**src/rtl/mem_pkg.sv**
```systemverilog
// Shared encodings for the memory access unit: access sizes and FSM states.
package mem_pkg;

    typedef enum logic [1:0] {
        SZ_BYTE  = 2'b00,
        SZ_HALF  = 2'b01,
        SZ_WORD  = 2'b10,
        SZ_DWORD = 2'b11
    } mem_size_e;

    typedef enum logic {
        S_IDLE = 1'b0,
        S_REQ  = 1'b1
    } state_e;

endpackage

```
**src/rtl/mem_access_unit_if.sv**
```systemverilog
// RAM-side request/response bus of the memory access unit.
interface mem_access_unit_if #(
    parameter int DATA_W = 32,
    parameter int ADDR_W = 32
);
    logic                MemReq;
    logic                MemWe;
    logic [ADDR_W-1:0]   MemAddr;
    logic [DATA_W/8-1:0] MemBe;
    logic [DATA_W-1:0]   MemWData;
    logic [DATA_W-1:0]   MemRData;
    logic                MemAck;

    modport master (
        output MemReq, MemWe, MemAddr, MemBe, MemWData,
        input  MemRData, MemAck
    );

    modport slave (
        input  MemReq, MemWe, MemAddr, MemBe, MemWData,
        output MemRData, MemAck
    );
endinterface

```
**src/rtl/mem_lane_align.sv**
```systemverilog
// Combinational byte-lane steering: store replication, byte enables,
// load extraction with sign/zero extension, and alignment check.
module mem_lane_align
    import mem_pkg::*;
#(
    parameter int DATA_W = 32,
    parameter int LANE_W = $clog2(DATA_W/8)
) (
    input  logic [LANE_W-1:0]   lane_i,
    input  mem_size_e           size_i,
    input  logic                uns_i,
    input  logic [DATA_W-1:0]   st_val_i,
    input  logic [DATA_W-1:0]   rdata_i,
    output logic [DATA_W-1:0]   wdata_o,
    output logic [DATA_W/8-1:0] be_o,
    output logic [DATA_W-1:0]   ld_val_o,
    output logic                misalign_o
);
    localparam int NB = DATA_W/8;

    logic [DATA_W-1:0] shifted;
    logic              fill;
    int                nbytes;
    int                nbits;

    always_comb begin
        misalign_o = 1'b0;
        case (size_i)
            SZ_HALF:  misalign_o = lane_i[0];
            SZ_WORD:  misalign_o = |lane_i[1:0];
            SZ_DWORD: misalign_o = (DATA_W == 32) || (|lane_i);
            default:  misalign_o = 1'b0;
        endcase
    end

    // Store data is the low bytes of the value repeated across every lane
    always_comb begin
        nbytes  = 1 << int'(size_i);
        wdata_o = '0;
        be_o    = '0;
        for (int i = 0; i < NB; i++) begin
            be_o[i] = (i >= int'(lane_i)) && (i < int'(lane_i) + nbytes);
            case (size_i)
                SZ_BYTE: wdata_o[8*i +: 8] = st_val_i[7:0];
                SZ_HALF: wdata_o[8*i +: 8] = st_val_i[8*(i%2) +: 8];
                SZ_WORD: wdata_o[8*i +: 8] = st_val_i[8*(i%4) +: 8];
                default: wdata_o[8*i +: 8] = st_val_i[8*i +: 8];
            endcase
        end
    end

    always_comb begin
        shifted = rdata_i >> {lane_i, 3'b000};
        nbits   = 8 << int'(size_i);
        case (size_i)
            SZ_BYTE: fill = ~uns_i & shifted[7];
            SZ_HALF: fill = ~uns_i & shifted[15];
            SZ_WORD: fill = ~uns_i & shifted[31];
            default: fill = ~uns_i & shifted[DATA_W-1];
        endcase
        ld_val_o = '0;
        for (int b = 0; b < DATA_W; b++)
            ld_val_o[b] = (b < nbits) ? shifted[b] : fill;
    end

endmodule

```
**src/rtl/mem_access_unit.sv**
```systemverilog
// Memory stage: issues one RAM access per load/store, stalls upstream until
// MemAck or timeout, and registers the write-back result.
module mem_access_unit
    import mem_pkg::*;
#(
    parameter int DATA_W  = 32,
    parameter int ADDR_W  = 32,
    parameter int REG_W   = 5,
    parameter int TIMEOUT = 15
) (
    input  logic               Clk,
    input  logic               Reset_n,
    input  logic [ADDR_W-1:0]  ExResult,
    input  logic [DATA_W-1:0]  ExStoreVal,
    input  logic [REG_W-1:0]   ExDstIn,
    input  logic               ExWbIn,
    input  logic               isMemRead,
    input  logic               isMemWrite,
    input  logic [1:0]         MemSize,
    input  logic               MemUnsigned,
    mem_access_unit_if.master  mem,
    output logic               Stall,
    output logic [DATA_W-1:0]  Result_or_MemVal,
    output logic [REG_W-1:0]   MemDstOut,
    output logic               MemWbOut,
    output logic               AlignErr,
    output logic               BusErr
);
    localparam int NB     = DATA_W/8;
    localparam int LANE_W = $clog2(NB);
    localparam int CNT_W  = 8;

    state_e              state_q, state_d;
    logic [CNT_W-1:0]    cnt_q, cnt_d;
    logic                req_q, req_d, we_q, we_d;
    logic [ADDR_W-1:0]   addr_q, addr_d;
    logic [NB-1:0]       be_q, be_d;
    logic [DATA_W-1:0]   wdata_q, wdata_d;
    logic [LANE_W-1:0]   lane_q, lane_d;
    mem_size_e           size_q, size_d;
    logic                uns_q, uns_d, ld_q, ld_d, wb_q, wb_d;
    logic [REG_W-1:0]    dst_q, dst_d;
    logic [DATA_W-1:0]   res_q, res_d;
    logic [REG_W-1:0]    dout_q, dout_d;
    logic                wbout_q, wbout_d, aerr_q, aerr_d, berr_q, berr_d;
    logic                stall_c;

    logic                in_idle, is_mem, timeout, misalign;
    logic [LANE_W-1:0]   al_lane;
    mem_size_e           al_size;
    logic                al_uns;
    logic [NB-1:0]       al_be;
    logic [DATA_W-1:0]   al_wdata, al_ld;

    assign in_idle = (state_q == S_IDLE);
    assign is_mem  = isMemRead | isMemWrite;
    assign timeout = (cnt_q == CNT_W'(TIMEOUT-1));

    // IDLE steers the new request; REQ extracts the load with latched lane info
    assign al_lane = in_idle ? ExResult[LANE_W-1:0] : lane_q;
    assign al_size = in_idle ? mem_size_e'(MemSize) : size_q;
    assign al_uns  = in_idle ? MemUnsigned : uns_q;

    mem_lane_align #(.DATA_W(DATA_W), .LANE_W(LANE_W)) u_align (
        .lane_i     (al_lane),
        .size_i     (al_size),
        .uns_i      (al_uns),
        .st_val_i   (ExStoreVal),
        .rdata_i    (mem.MemRData),
        .wdata_o    (al_wdata),
        .be_o       (al_be),
        .ld_val_o   (al_ld),
        .misalign_o (misalign)
    );

    always_comb begin
        state_d = state_q;  cnt_d   = cnt_q;
        req_d   = req_q;    we_d    = we_q;
        addr_d  = addr_q;   be_d    = be_q;    wdata_d = wdata_q;
        lane_d  = lane_q;   size_d  = size_q;  uns_d   = uns_q;
        ld_d    = ld_q;     dst_d   = dst_q;   wb_d    = wb_q;
        res_d   = res_q;    dout_d  = dout_q;  wbout_d = wbout_q;
        aerr_d  = 1'b0;     berr_d  = 1'b0;    stall_c = 1'b0;
        case (state_q)
            S_IDLE: begin
                if (is_mem && misalign) begin
                    aerr_d  = 1'b1;
                    wbout_d = 1'b0;
                end else if (is_mem) begin
                    stall_c = 1'b1;
                    state_d = S_REQ;
                    cnt_d   = '0;
                    req_d   = 1'b1;
                    we_d    = isMemWrite;
                    addr_d  = {ExResult[ADDR_W-1:LANE_W], {LANE_W{1'b0}}};
                    be_d    = al_be;
                    wdata_d = al_wdata;
                    lane_d  = ExResult[LANE_W-1:0];
                    size_d  = mem_size_e'(MemSize);
                    uns_d   = MemUnsigned;
                    ld_d    = ~isMemWrite;
                    dst_d   = ExDstIn;
                    wb_d    = ExWbIn;
                end else begin
                    res_d   = DATA_W'(ExResult);
                    dout_d  = ExDstIn;
                    wbout_d = ExWbIn;
                end
            end
            S_REQ: begin
                // An ack arriving on the timeout cycle still completes normally
                if (mem.MemAck) begin
                    state_d = S_IDLE;
                    req_d   = 1'b0;
                    we_d    = 1'b0;
                    be_d    = '0;
                    res_d   = ld_q ? al_ld : DATA_W'(ExResult);
                    dout_d  = dst_q;
                    wbout_d = wb_q;
                end else if (timeout) begin
                    state_d = S_IDLE;
                    req_d   = 1'b0;
                    we_d    = 1'b0;
                    be_d    = '0;
                    berr_d  = 1'b1;
                    wbout_d = 1'b0;
                end else begin
                    stall_c = 1'b1;
                    cnt_d   = cnt_q + 1'b1;
                end
            end
            default: state_d = S_IDLE;
        endcase
    end

    always_ff @(posedge Clk or negedge Reset_n) begin
        if (!Reset_n) begin
            state_q <= S_IDLE;  cnt_q  <= '0;
            req_q   <= 1'b0;    we_q   <= 1'b0;
            addr_q  <= '0;      be_q   <= '0;     wdata_q <= '0;
            lane_q  <= '0;      size_q <= SZ_BYTE; uns_q  <= 1'b0;
            ld_q    <= 1'b0;    dst_q  <= '0;     wb_q    <= 1'b0;
            res_q   <= '0;      dout_q <= '0;     wbout_q <= 1'b0;
            aerr_q  <= 1'b0;    berr_q <= 1'b0;
        end else begin
            state_q <= state_d; cnt_q  <= cnt_d;
            req_q   <= req_d;   we_q   <= we_d;
            addr_q  <= addr_d;  be_q   <= be_d;   wdata_q <= wdata_d;
            lane_q  <= lane_d;  size_q <= size_d; uns_q   <= uns_d;
            ld_q    <= ld_d;    dst_q  <= dst_d;  wb_q    <= wb_d;
            res_q   <= res_d;   dout_q <= dout_d; wbout_q <= wbout_d;
            aerr_q  <= aerr_d;  berr_q <= berr_d;
        end
    end

    assign mem.MemReq       = req_q;
    assign mem.MemWe        = we_q;
    assign mem.MemAddr      = addr_q;
    assign mem.MemBe        = be_q;
    assign mem.MemWData     = wdata_q;
    assign Stall            = stall_c & Reset_n;
    assign Result_or_MemVal = res_q;
    assign MemDstOut        = dout_q;
    assign MemWbOut         = wbout_q;
    assign AlignErr         = aerr_q;
    assign BusErr           = berr_q;

endmodule

```
**src/flat_wrapper.sv**
```systemverilog
// flat-port wrapper written by rule: the top's interface ports become plain ports
module mem_access_unit_flat import mem_pkg::*;
#(
    parameter int DATA_W  = 32,
    parameter int ADDR_W  = 32,
    parameter int REG_W   = 5,
    parameter int TIMEOUT = 15
)
  (Clk, Reset_n, ExResult, ExStoreVal, ExDstIn, ExWbIn, isMemRead, isMemWrite, MemSize, MemUnsigned, Stall, Result_or_MemVal, MemDstOut, MemWbOut, AlignErr, BusErr, mem_MemReq, mem_MemWe, mem_MemAddr, mem_MemBe, mem_MemWData, mem_MemRData, mem_MemAck);
  mem_access_unit_if #(.DATA_W(DATA_W), .ADDR_W(ADDR_W)) mem_i ();
  input  logic Clk;
  input  logic Reset_n;
  input  logic [ADDR_W-1:0] ExResult;
  input  logic [DATA_W-1:0] ExStoreVal;
  input  logic [REG_W-1:0] ExDstIn;
  input  logic ExWbIn;
  input  logic isMemRead;
  input  logic isMemWrite;
  input  logic [1:0] MemSize;
  input  logic MemUnsigned;
  output logic Stall;
  output logic [DATA_W-1:0] Result_or_MemVal;
  output logic [REG_W-1:0] MemDstOut;
  output logic MemWbOut;
  output logic AlignErr;
  output logic BusErr;
  output wire logic [$bits(mem_i.MemReq)-1:0] mem_MemReq;
  output wire logic [$bits(mem_i.MemWe)-1:0] mem_MemWe;
  output wire logic [$bits(mem_i.MemAddr)-1:0] mem_MemAddr;
  output wire logic [$bits(mem_i.MemBe)-1:0] mem_MemBe;
  output wire logic [$bits(mem_i.MemWData)-1:0] mem_MemWData;
  input wire logic [$bits(mem_i.MemRData)-1:0] mem_MemRData;
  input wire logic [$bits(mem_i.MemAck)-1:0] mem_MemAck;
  assign mem_MemReq = mem_i.MemReq;
  assign mem_MemWe = mem_i.MemWe;
  assign mem_MemAddr = mem_i.MemAddr;
  assign mem_MemBe = mem_i.MemBe;
  assign mem_MemWData = mem_i.MemWData;
  assign mem_i.MemRData = mem_MemRData;
  assign mem_i.MemAck = mem_MemAck;
  mem_access_unit #(.DATA_W(DATA_W), .ADDR_W(ADDR_W), .REG_W(REG_W), .TIMEOUT(TIMEOUT)) u_core (.Clk(Clk), .Reset_n(Reset_n), .ExResult(ExResult), .ExStoreVal(ExStoreVal), .ExDstIn(ExDstIn), .ExWbIn(ExWbIn), .isMemRead(isMemRead), .isMemWrite(isMemWrite), .MemSize(MemSize), .MemUnsigned(MemUnsigned), .mem(mem_i), .Stall(Stall), .Result_or_MemVal(Result_or_MemVal), .MemDstOut(MemDstOut), .MemWbOut(MemWbOut), .AlignErr(AlignErr), .BusErr(BusErr));
endmodule
```
**config.mk**
```make
export PLATFORM = asap7
export DESIGN_NAME = mem_access_unit_flat
export DESIGN_NICKNAME = d
export VERILOG_FILES = /design/src/rtl/mem_pkg.sv /design/src/rtl/mem_access_unit_if.sv /design/src/rtl/mem_lane_align.sv /design/src/rtl/mem_access_unit.sv /design/src/flat_wrapper.sv
export SDC_FILE = /design/constraint.sdc
export NUM_CORES = 1
export LEC_CHECK = 0
export BUFFER_PORTS_ARGS = -buffer_cell BUFx2_ASAP7_75t_R
export CAP_MARGIN = 30
export CORE_ASPECT_RATIO = 1.75
export CORE_MARGIN = 2
export CORE_UTILIZATION = 35
export CORNER = TC
export CTS_CLUSTER_SIZE = 16
export DETAILED_ROUTE_END_ITERATION = 6
export HOLD_SLACK_MARGIN = 3.0
export PLACE_DENSITY_LB_ADDON = 0.05
export SLEW_MARGIN = 5
export SYNTH_ARGS = -nofsm -noshare
export SYNTH_HDL_FRONTEND = slang
export SYNTH_SLANG_ARGS = --single-unit
```
**constraint.sdc**
```tcl
# times in ps, capacitances in fF
create_clock -name Clk -period 310 [get_ports Clk]
set_clock_uncertainty 15 [all_clocks]
set_input_delay 46.5 -clock Clk [delete_from_list [all_inputs] [get_ports Clk]]
set_output_delay 46.5 -clock Clk [all_outputs]
set_load 2 [all_outputs]
```
==> results of run 1 <==
-- worst register-to-register path: cells and delay by family (launching register included) --
family,cells,stage delay [ps]
buffers and inverters,4,94
flip-flops,1,63
AO/OA/AOI/OAI,4,126
AND/OR/NAND/NOR,2,53
-- kinds of logic (layout without fill, tap and decap cells) --
group	count (synthesis)	after routing	synth area share
xor+xnor	1	1	0.00149
other cells	2	131	0.000813
flops	129	129	0.455
compound gates	291	291	0.266
buf+inv	177	581	0.0966
simple gates	214	216	0.180
-- repair_timing --
item / 4_1_cts / 5_1_grt
hold endpoints to repair: 154 / 8
gates cloned: 3 / 3
pin swaps: 27 / 24
hold buffers: 108 / 3
setup endpoints to repair: 122 / 122
setup buffers: 13 / 9
resized for setup: 32 / 36
-- worst paths after layout --
kind | startpoint | endpoint | slack, ps | cells after the start
setup / recovery | u_core.state_q$_DFF_PN0_ | Stall | -84 | 7
hold / removal | isMemWrite | u_core.ld_q$_DFFE_PN0P_ | 6 | 4
setup reg to reg | u_core.state_q$_DFF_PN0_ | u_core.mem.MemWData[30]$_DFFE_PN0P_ | -49 | 10
hold reg to reg | u_core.MemDstOut[3]$_DFFE_PN0P_ | u_core.MemDstOut[3]$_DFFE_PN0P_ | 43 | 1
max in group asynchronous | Reset_n | u_core.mem.MemWData[6]$_DFFE_PN0P_ | 172 | 4
min in group asynchronous | Reset_n | u_core.Result_or_MemVal[29]$_DFFE_PN0P_ | 10 | 4
-- cell usage in the layout (no fill, tap or decap), types with 31 or more instances in the layout --
master,instances
INVx1,115
DFFASRHQNx1,129
TIEHIx1,129
AND3x1,86
BUFx2,328
AND2x2,45
BUFx6f,31
AO21x1,161
BUFx3,59
OA21x2,69
-- power by group --
| part | switching [mW] | internal, mW |
|---|---|---|
| clock network | 0.248 | 0.421 |
| registers | 0.0877 | 0.823 |
| logic | 1.17 | 1.28 |
| total | 1.50 | 2.52 |
-- flip-flops by register name, indices dropped and copies added (netlist names), 2 cells and up --
name,count
u_core.dst_q,5
u_core.MemDstOut,5
u_core.lane_q,2
u_core.size_q,2
u_core.Result_or_MemVal,32
u_core.mem.MemAddr,30
u_core.mem.MemBe,4
u_core.mem.MemWData,32
u_core.cnt_q,8
-- cell type report --
| cell class | instances | area [um2] |
|---|---|---|
| fillers | 1731 | 144 |
| flip-flops and latches | 129 | 48.9 |
| clock inverters | 11 | 0.948 |
| clock buffers | 21 | 5.96 |
| multi-input cells | 508 | 49.3 |
| well taps | 170 | 4.96 |
| repair buffers | 434 | 37.1 |
| tie cells | 131 | 5.73 |
| inverters | 115 | 5.03 |
-- routing by layer --
layer	vias to the layer above	track usage	routed length, um	part of all wire
M1	3669	-	-	-
M5	0	0.0225	106	0.029
M4	103	0.0415	345	0.094
M7	-	0	0	0
M2	5403	0.191	1380	0.38
M3	533	0.192	1830	0.50
M6	0	0	0	0
-- through the flow --
step / setup WS [ps] / cell area (um2)
3_5_place_dp: -41.9 / 137
6_report: -84.0 / 158
4_1_cts: -87.3 / 155
5_1_grt: -96.1 / 158
2_1_floorplan: -31.8 / 115
3_3_place_gp: -34.0 / 137
==> flow_summary_export.csv, run 1 <==
group,metric,value,unit
yosys,synthCells,814,
yosys,post-synth-top-count-cell,"AO21x1",
global_route,grt_pass1_wl,5.34,mm
die,num_io_pins,221,
setup_path,crit_buf_inv,2,
drt,drc_errors,0,
sta,fmaxAchievable,2.54,GHz
clock_tree,clkTransAtPathRegs,13,ps
setup_path,crit_path_max_fanout,7,
drt,route.vias.total,9708,
sta,hold_slack,5.71,ps
drt,first_pass_iters,4,
run,maxCapViolations,0,
yosys,yosys_most_used_dff,"DFFASRHQNx1",
final_layout,layout.nets,1446,
clock_tree,cts_made_buffers,17,
setup_path,worstSetupEndpointType,"primary output",
clock_tree,clk_path_buf_depth,2,
final_layout,diodes,0,
run_status,status,"finished, violations left",
yosys,avgSynthCellArea,0.132,um2
clock_tree,clock-root-buffer,"BUFx8",
die,row_count,85,
sta,drv_slew,0,
setup_path,arrival,332,ps
yosys,yosysTopAreaCellShare,0.455,
min_path,holdCritPathClass,"in2reg",
setup_path,slowest_stage,"DFFASRHQNx1",
clock_tree,clock_sinks,129,
setup_path,crit_top_cell,"BUFx6f",
sta,fin_tns_setup,-4463,ps
sta,maxSlewHeadroom,0.351,
placed_design,placed_cells,1350,
power_and_ir_drop,total_power,4.02,mW
die,coreArea,302,um2
placed_design,io_buffers,218,
die,dieArea,469,um2
global_route,grt-ovfl-total,0,
drt,via_per_inst,6.39,
drt,drt_wl_total,3.66,mm
sta,period_needed,394,ps
sta,postLayoutSetupSlackWorst,-84.0,ps
setup_path,path_class,"reg2out",
die,initial_core_util,0.356,
final_layout,drive_above_1_share,0.473,
run_status,failed_checks,"setup timing",
final_layout,syn_to_final_growth,46.8,%
yosys,async_flop_share,1.00,
setup_path,cpPeakStageDelay,63,ps
yosys,synth_common_cells,"AO21x1, DFFASRHQNx1, INVx1",
yosys,synth.distinct_cells,35,
yosys,synth.largest_area_cell,"DFFASRHQNx1",
setup_path,crit_path_start_kind,"flip-flop",
yosys,ys_seq_elements,129,
sta,setup_viol,122,
drt,wl_per_cell,2.41,um
setup_path,critical-path-top-delay-family,"compound AO/OA/AOI/OAI gates",
global_route,grt_start_max_net_pins,68,
global_route,gr-usage-all-layers,0.0920,
power_and_ir_drop,p_leak,122,nW
clock_tree,htree_levels,4,
setup_path,critPathRequiredTime,249,ps
power_and_ir_drop,power_density,25500,nW/um2
drt,drt_iter0_drc,190,
power_and_ir_drop,peakVddDrop,6.13,mV
final_layout,stdcell_count,1519,
clock_tree,insertion_delay,84,ps
drt,ant_nets,0,
sta,worst_slew_pin_slew,208,ps
die,die_y,27.2,um
yosys,seq_area_frac_synth,0.455,
sta,rsz0062_at_grt,"yes",
yosys,synth_area_leaders,"DFFASRHQNx1, AO21x1, AND3x1",
placed_design,dpl.hpwl,2.72,mm
global_route,first_global_vias,8955,
clock_tree,cts_tree,"done",
sta,period_share,1.27,
die,die_w,17.3,um
placed_design,globalplace.congestion,0.553,
final_layout,utilization,0.522,
sta,hold_viol,0,
yosys,syn_area,108,um2
setup_path,path_cells,"BUFx6f > OR2x6 > AO22x1 > AO32x2 > AO21x1 > AND2x4 > BUFx6f",
yosys,yosys_warnings,1,
(Power assumes the default switching activity.)
==> run 2, diff against run 1 <==
--- a/config.mk
+++ b/config.mk
@@ -5,6 +5,7 @@
 export SDC_FILE = /design/constraint.sdc
 export NUM_CORES = 1
 export LEC_CHECK = 0
+export ABC_AREA = 1
 export BUFFER_PORTS_ARGS = -buffer_cell BUFx2_ASAP7_75t_R
 export CAP_MARGIN = 30
 export CORE_ASPECT_RATIO = 1.75
==> run 2 against run 1 <==
  * The run still ends with setup timing unresolved
  * Non-clock buffer count shrank 13
  * Clock-buffer cell count grew 1
  * Critical path depth up 3
  * Worst setup slack got worse by 4.4 ps
  * First-iteration DRC count down 7.9%
  * Final area grew 5.3%
  * Maximum frequency fell by 1.1%
  * Power up 4.6%
  * Register-to-register slack lost 8 ps
  * Wire length increased by 0.79%
==> flow_summary_export.csv, run 2 <==
group,metric,value,unit
drt,ant_nets,0,
setup_path,slowest_stage,"DFFASRHQNx1",
placed_design,io_buffers,218,
setup_path,worstSetupEndpointType,"primary output",
yosys,synth_common_cells,"AO21x1, INVx1, DFFASRHQNx1",
die,coreArea,312,um2
sta,fin_tns_setup,-4347,ps
power_and_ir_drop,peakVddDrop,6.99,mV
placed_design,placed_cells,1443,
drt,wl_m4,328,um
clock_tree,cts_tree,"done",
setup_path,rr_worst_depth,13,
global_route,grt_busiest_layer,"M3",
yosys,ys_seq_elements,129,
clock_tree,htree_levels,4,
yosys,yosys_warnings,1,
yosys,seq_area_frac_synth,0.438,
sta,period_needed,398,ps
sta,worst_slew_pin_slew,277,ps
final_layout,most-common-layout-cells,"BUFx2, AO21x1, INVx1",
die,die_w,17.5,um
final_layout,syn_to_final_growth,48.8,%
setup_path,critPathRequiredTime,249,ps
power_and_ir_drop,p_leak,129,nW
setup_path,timing.rr.start,"u_core.state_q$_DFF_PN0_",
final_layout,drive_above_1_share,0.393,
sta,maxSlewHeadroom,0.134,
sta,period_share,1.29,
yosys,syn_area,112,um2
drt,route.vias.total,9793,
sta,rsz0062_at_grt,"yes",
yosys,avgSynthCellArea,0.126,um2
yosys,synth_area_leaders,"DFFASRHQNx1, AO21x1, INVx1",
placed_design,placed_area,144,um2
global_route,first_global_vias,9316,
yosys,synth.distinct_cells,27,
drt,wl_per_cell,2.32,um
die,row_count,86,
die,num_io_pins,221,
global_route,use_m3,0.200,
drt,drt_iter0_drc,175,
drt,first_pass_iters,4,
placed_design,globalplace.congestion,0.558,
setup_path,path_class,"reg2out",
die,die_y,27.6,um
sta,fmaxAchievable,2.51,GHz
run_status,failed_checks,"setup timing",
clock_tree,clkTransAtPathRegs,12,ps
yosys,yosysTopAreaCellShare,0.438,
sta,postLayoutSetupSlackWorst,-88.4,ps
global_route,gr-usage-all-layers,0.0916,
setup_path,cpPeakStageDelay,67,ps
global_route,grt.m2_usage,0.178,
clock_tree,insertion_delay,79,ps
drt,wl_m2,1.27,mm
final_layout,fin_area,166,um2
final_layout,mostFrequentLayoutCell,"BUFx2",
drt,dr_wl_m3,1.93,mm
power_and_ir_drop,power_density,25300,nW/um2
final_layout,utilization,0.533,
setup_path,r2r_end,"u_core.mem.MemAddr[28]$_DFFE_PN0P_",
final_layout,layout.nets,1513,
final_layout,stdcell_count,1588,
setup_path,arrival,337,ps
final_layout,diodes,0,
setup_path,critical-path-top-delay-family,"compound AO/OA/AOI/OAI gates",
clock_tree,clock_sinks,129,
yosys,post-synth-top-count-cell,"AO21x1",
setup_path,crit_path_max_fanout,9,
clock_tree,cts_made_buffers,17,
drt,drt_wl_total,3.69,mm
min_path,holdCritPathClass,"in2async",
final_layout,fill_cells,1811,
yosys,synth.largest_area_cell,"DFFASRHQNx1",
setup_path,crit_top_cell,"AOI21x1",
die,dieArea,484,um2
sta,hold_viol,0,
run_status,status,"finished, violations left",
global_route,grt_pass1_wl,5.45,mm
setup_path,ff2ff_setup_slack,-57,ps
yosys,yosys_most_used_dff,"DFFASRHQNx1",
sta,setup_viol,107,
placed_design,dpl.hpwl,2.74,mm
die,initial_core_util,0.358,
clock_tree,clock-root-buffer,"BUFx8",
global_route,use_m4,0.0365,
setup_path,crit_path_start_kind,"flip-flop",
global_route,grt_start_max_net_pins,130,
setup_path,crit_buf_inv,4,
drt,drc_errors,0,
yosys,synthCells,889,
setup_path,path_cells,"BUFx6f > AND2x4 > AOI21x1 > INVx3 > AO21x1 > AOI21x1 > AOI21x1 > INVx2 > AND2x4 > BUFx6f",
clock_tree,clk_path_buf_depth,2,
sta,drv_slew,0,
drt,via_per_inst,6.17,
global_route,grt-ovfl-total,0,
run,maxCapViolations,0,
yosys,async_flop_share,1.00,
power_and_ir_drop,total_power,4.21,mW
## run 2: cell types whose count changed after synthesis, moves of 32 or more
cell and change:
AND3x1 -56, INVx1 +66, NOR2x1 +55, OA21x2 -58, AO21x1 +32, OAI21x1 +58
## run 2: logic make-up after synthesis
group,Yosys count,share of synthesized area
XOR/XNOR,3,0.00431
other,2,0.000783
AND/OR/NAND/NOR,176,0.139
flip-flops,129,0.438
buffers and inverters,240,0.111
AO/OA/AOI/OAI,339,0.307
## run 2: where the power goes
| part | internal (mW) | total, mW | switching [mW] |
|---|---|---|---|
| clock network | 0.433 | 0.683 | 0.250 |
| registers | 0.811 | 0.914 | 0.103 |
| logic | 1.26 | 2.61 | 1.35 |
## run 2: final cells by class
type,instances,area [um2],area share
clock inverter,10,0.889,0.00535
multi-input combinational,518,53.1,0.319
tie,131,5.73,0.0345
timing repair buffer,421,38.2,0.230
sequential,129,48.9,0.294
tap,172,5.02,0.0302
inverter,185,8.33,0.0501
clock buffer,22,6.17,0.0371
## run 2: worst min-delay path, delay by kind of cell
kind,cells,cell delay (ps)
buffers and inverters,3,83
## run 2: through the flow
step,hold slack [ps],worst slack (ps)
floorplan,10.3,-47.1
global placement,41.3,-35.6
detailed placement,41.8,-41.3
CTS,3.05,-98.8
global route,4.97,-100
finish,3.70,-88.4
## run 2: worst max-delay path by stage
stage,start,endpoint,cells past startpoint
after floorplan,u_core.state_q$_DFF_PN0_,Stall,9
after global placement,u_core.state_q$_DFF_PN0_,u_core.mem.MemAddr[28]$_DFFE_PN0P_,10
after detailed placement,u_core.state_q$_DFF_PN0_,u_core.mem.MemAddr[28]$_DFFE_PN0P_,10
after CTS,u_core.state_q$_DFF_PN0_,Stall,11
after global routing,u_core.state_q$_DFF_PN0_,Stall,10
final,u_core.state_q$_DFF_PN0_,Stall,10
## run 2: per-layer routing
| layer | vias up | share of wire |
|---|---|---|
| M7 | - | 0 |
| M6 | 0 | 0 |
| M5 | 2 | 0.044 |
| M4 | 108 | 0.089 |
| M3 | 483 | 0.52 |
| M2 | 5451 | 0.34 |
| M1 | 3749 | - |
## run 2: what timing repair did
action / 4_1_cts / 5_1_grt
hold endpoints to repair: 140 / 0
cloned: 11 / 0
resized for setup: 108 / 17
pin swaps: 24 / 5
endpoints found under the setup margin: 127 / 127
hold buffers: 83 / 0
setup buffers: 18 / 5
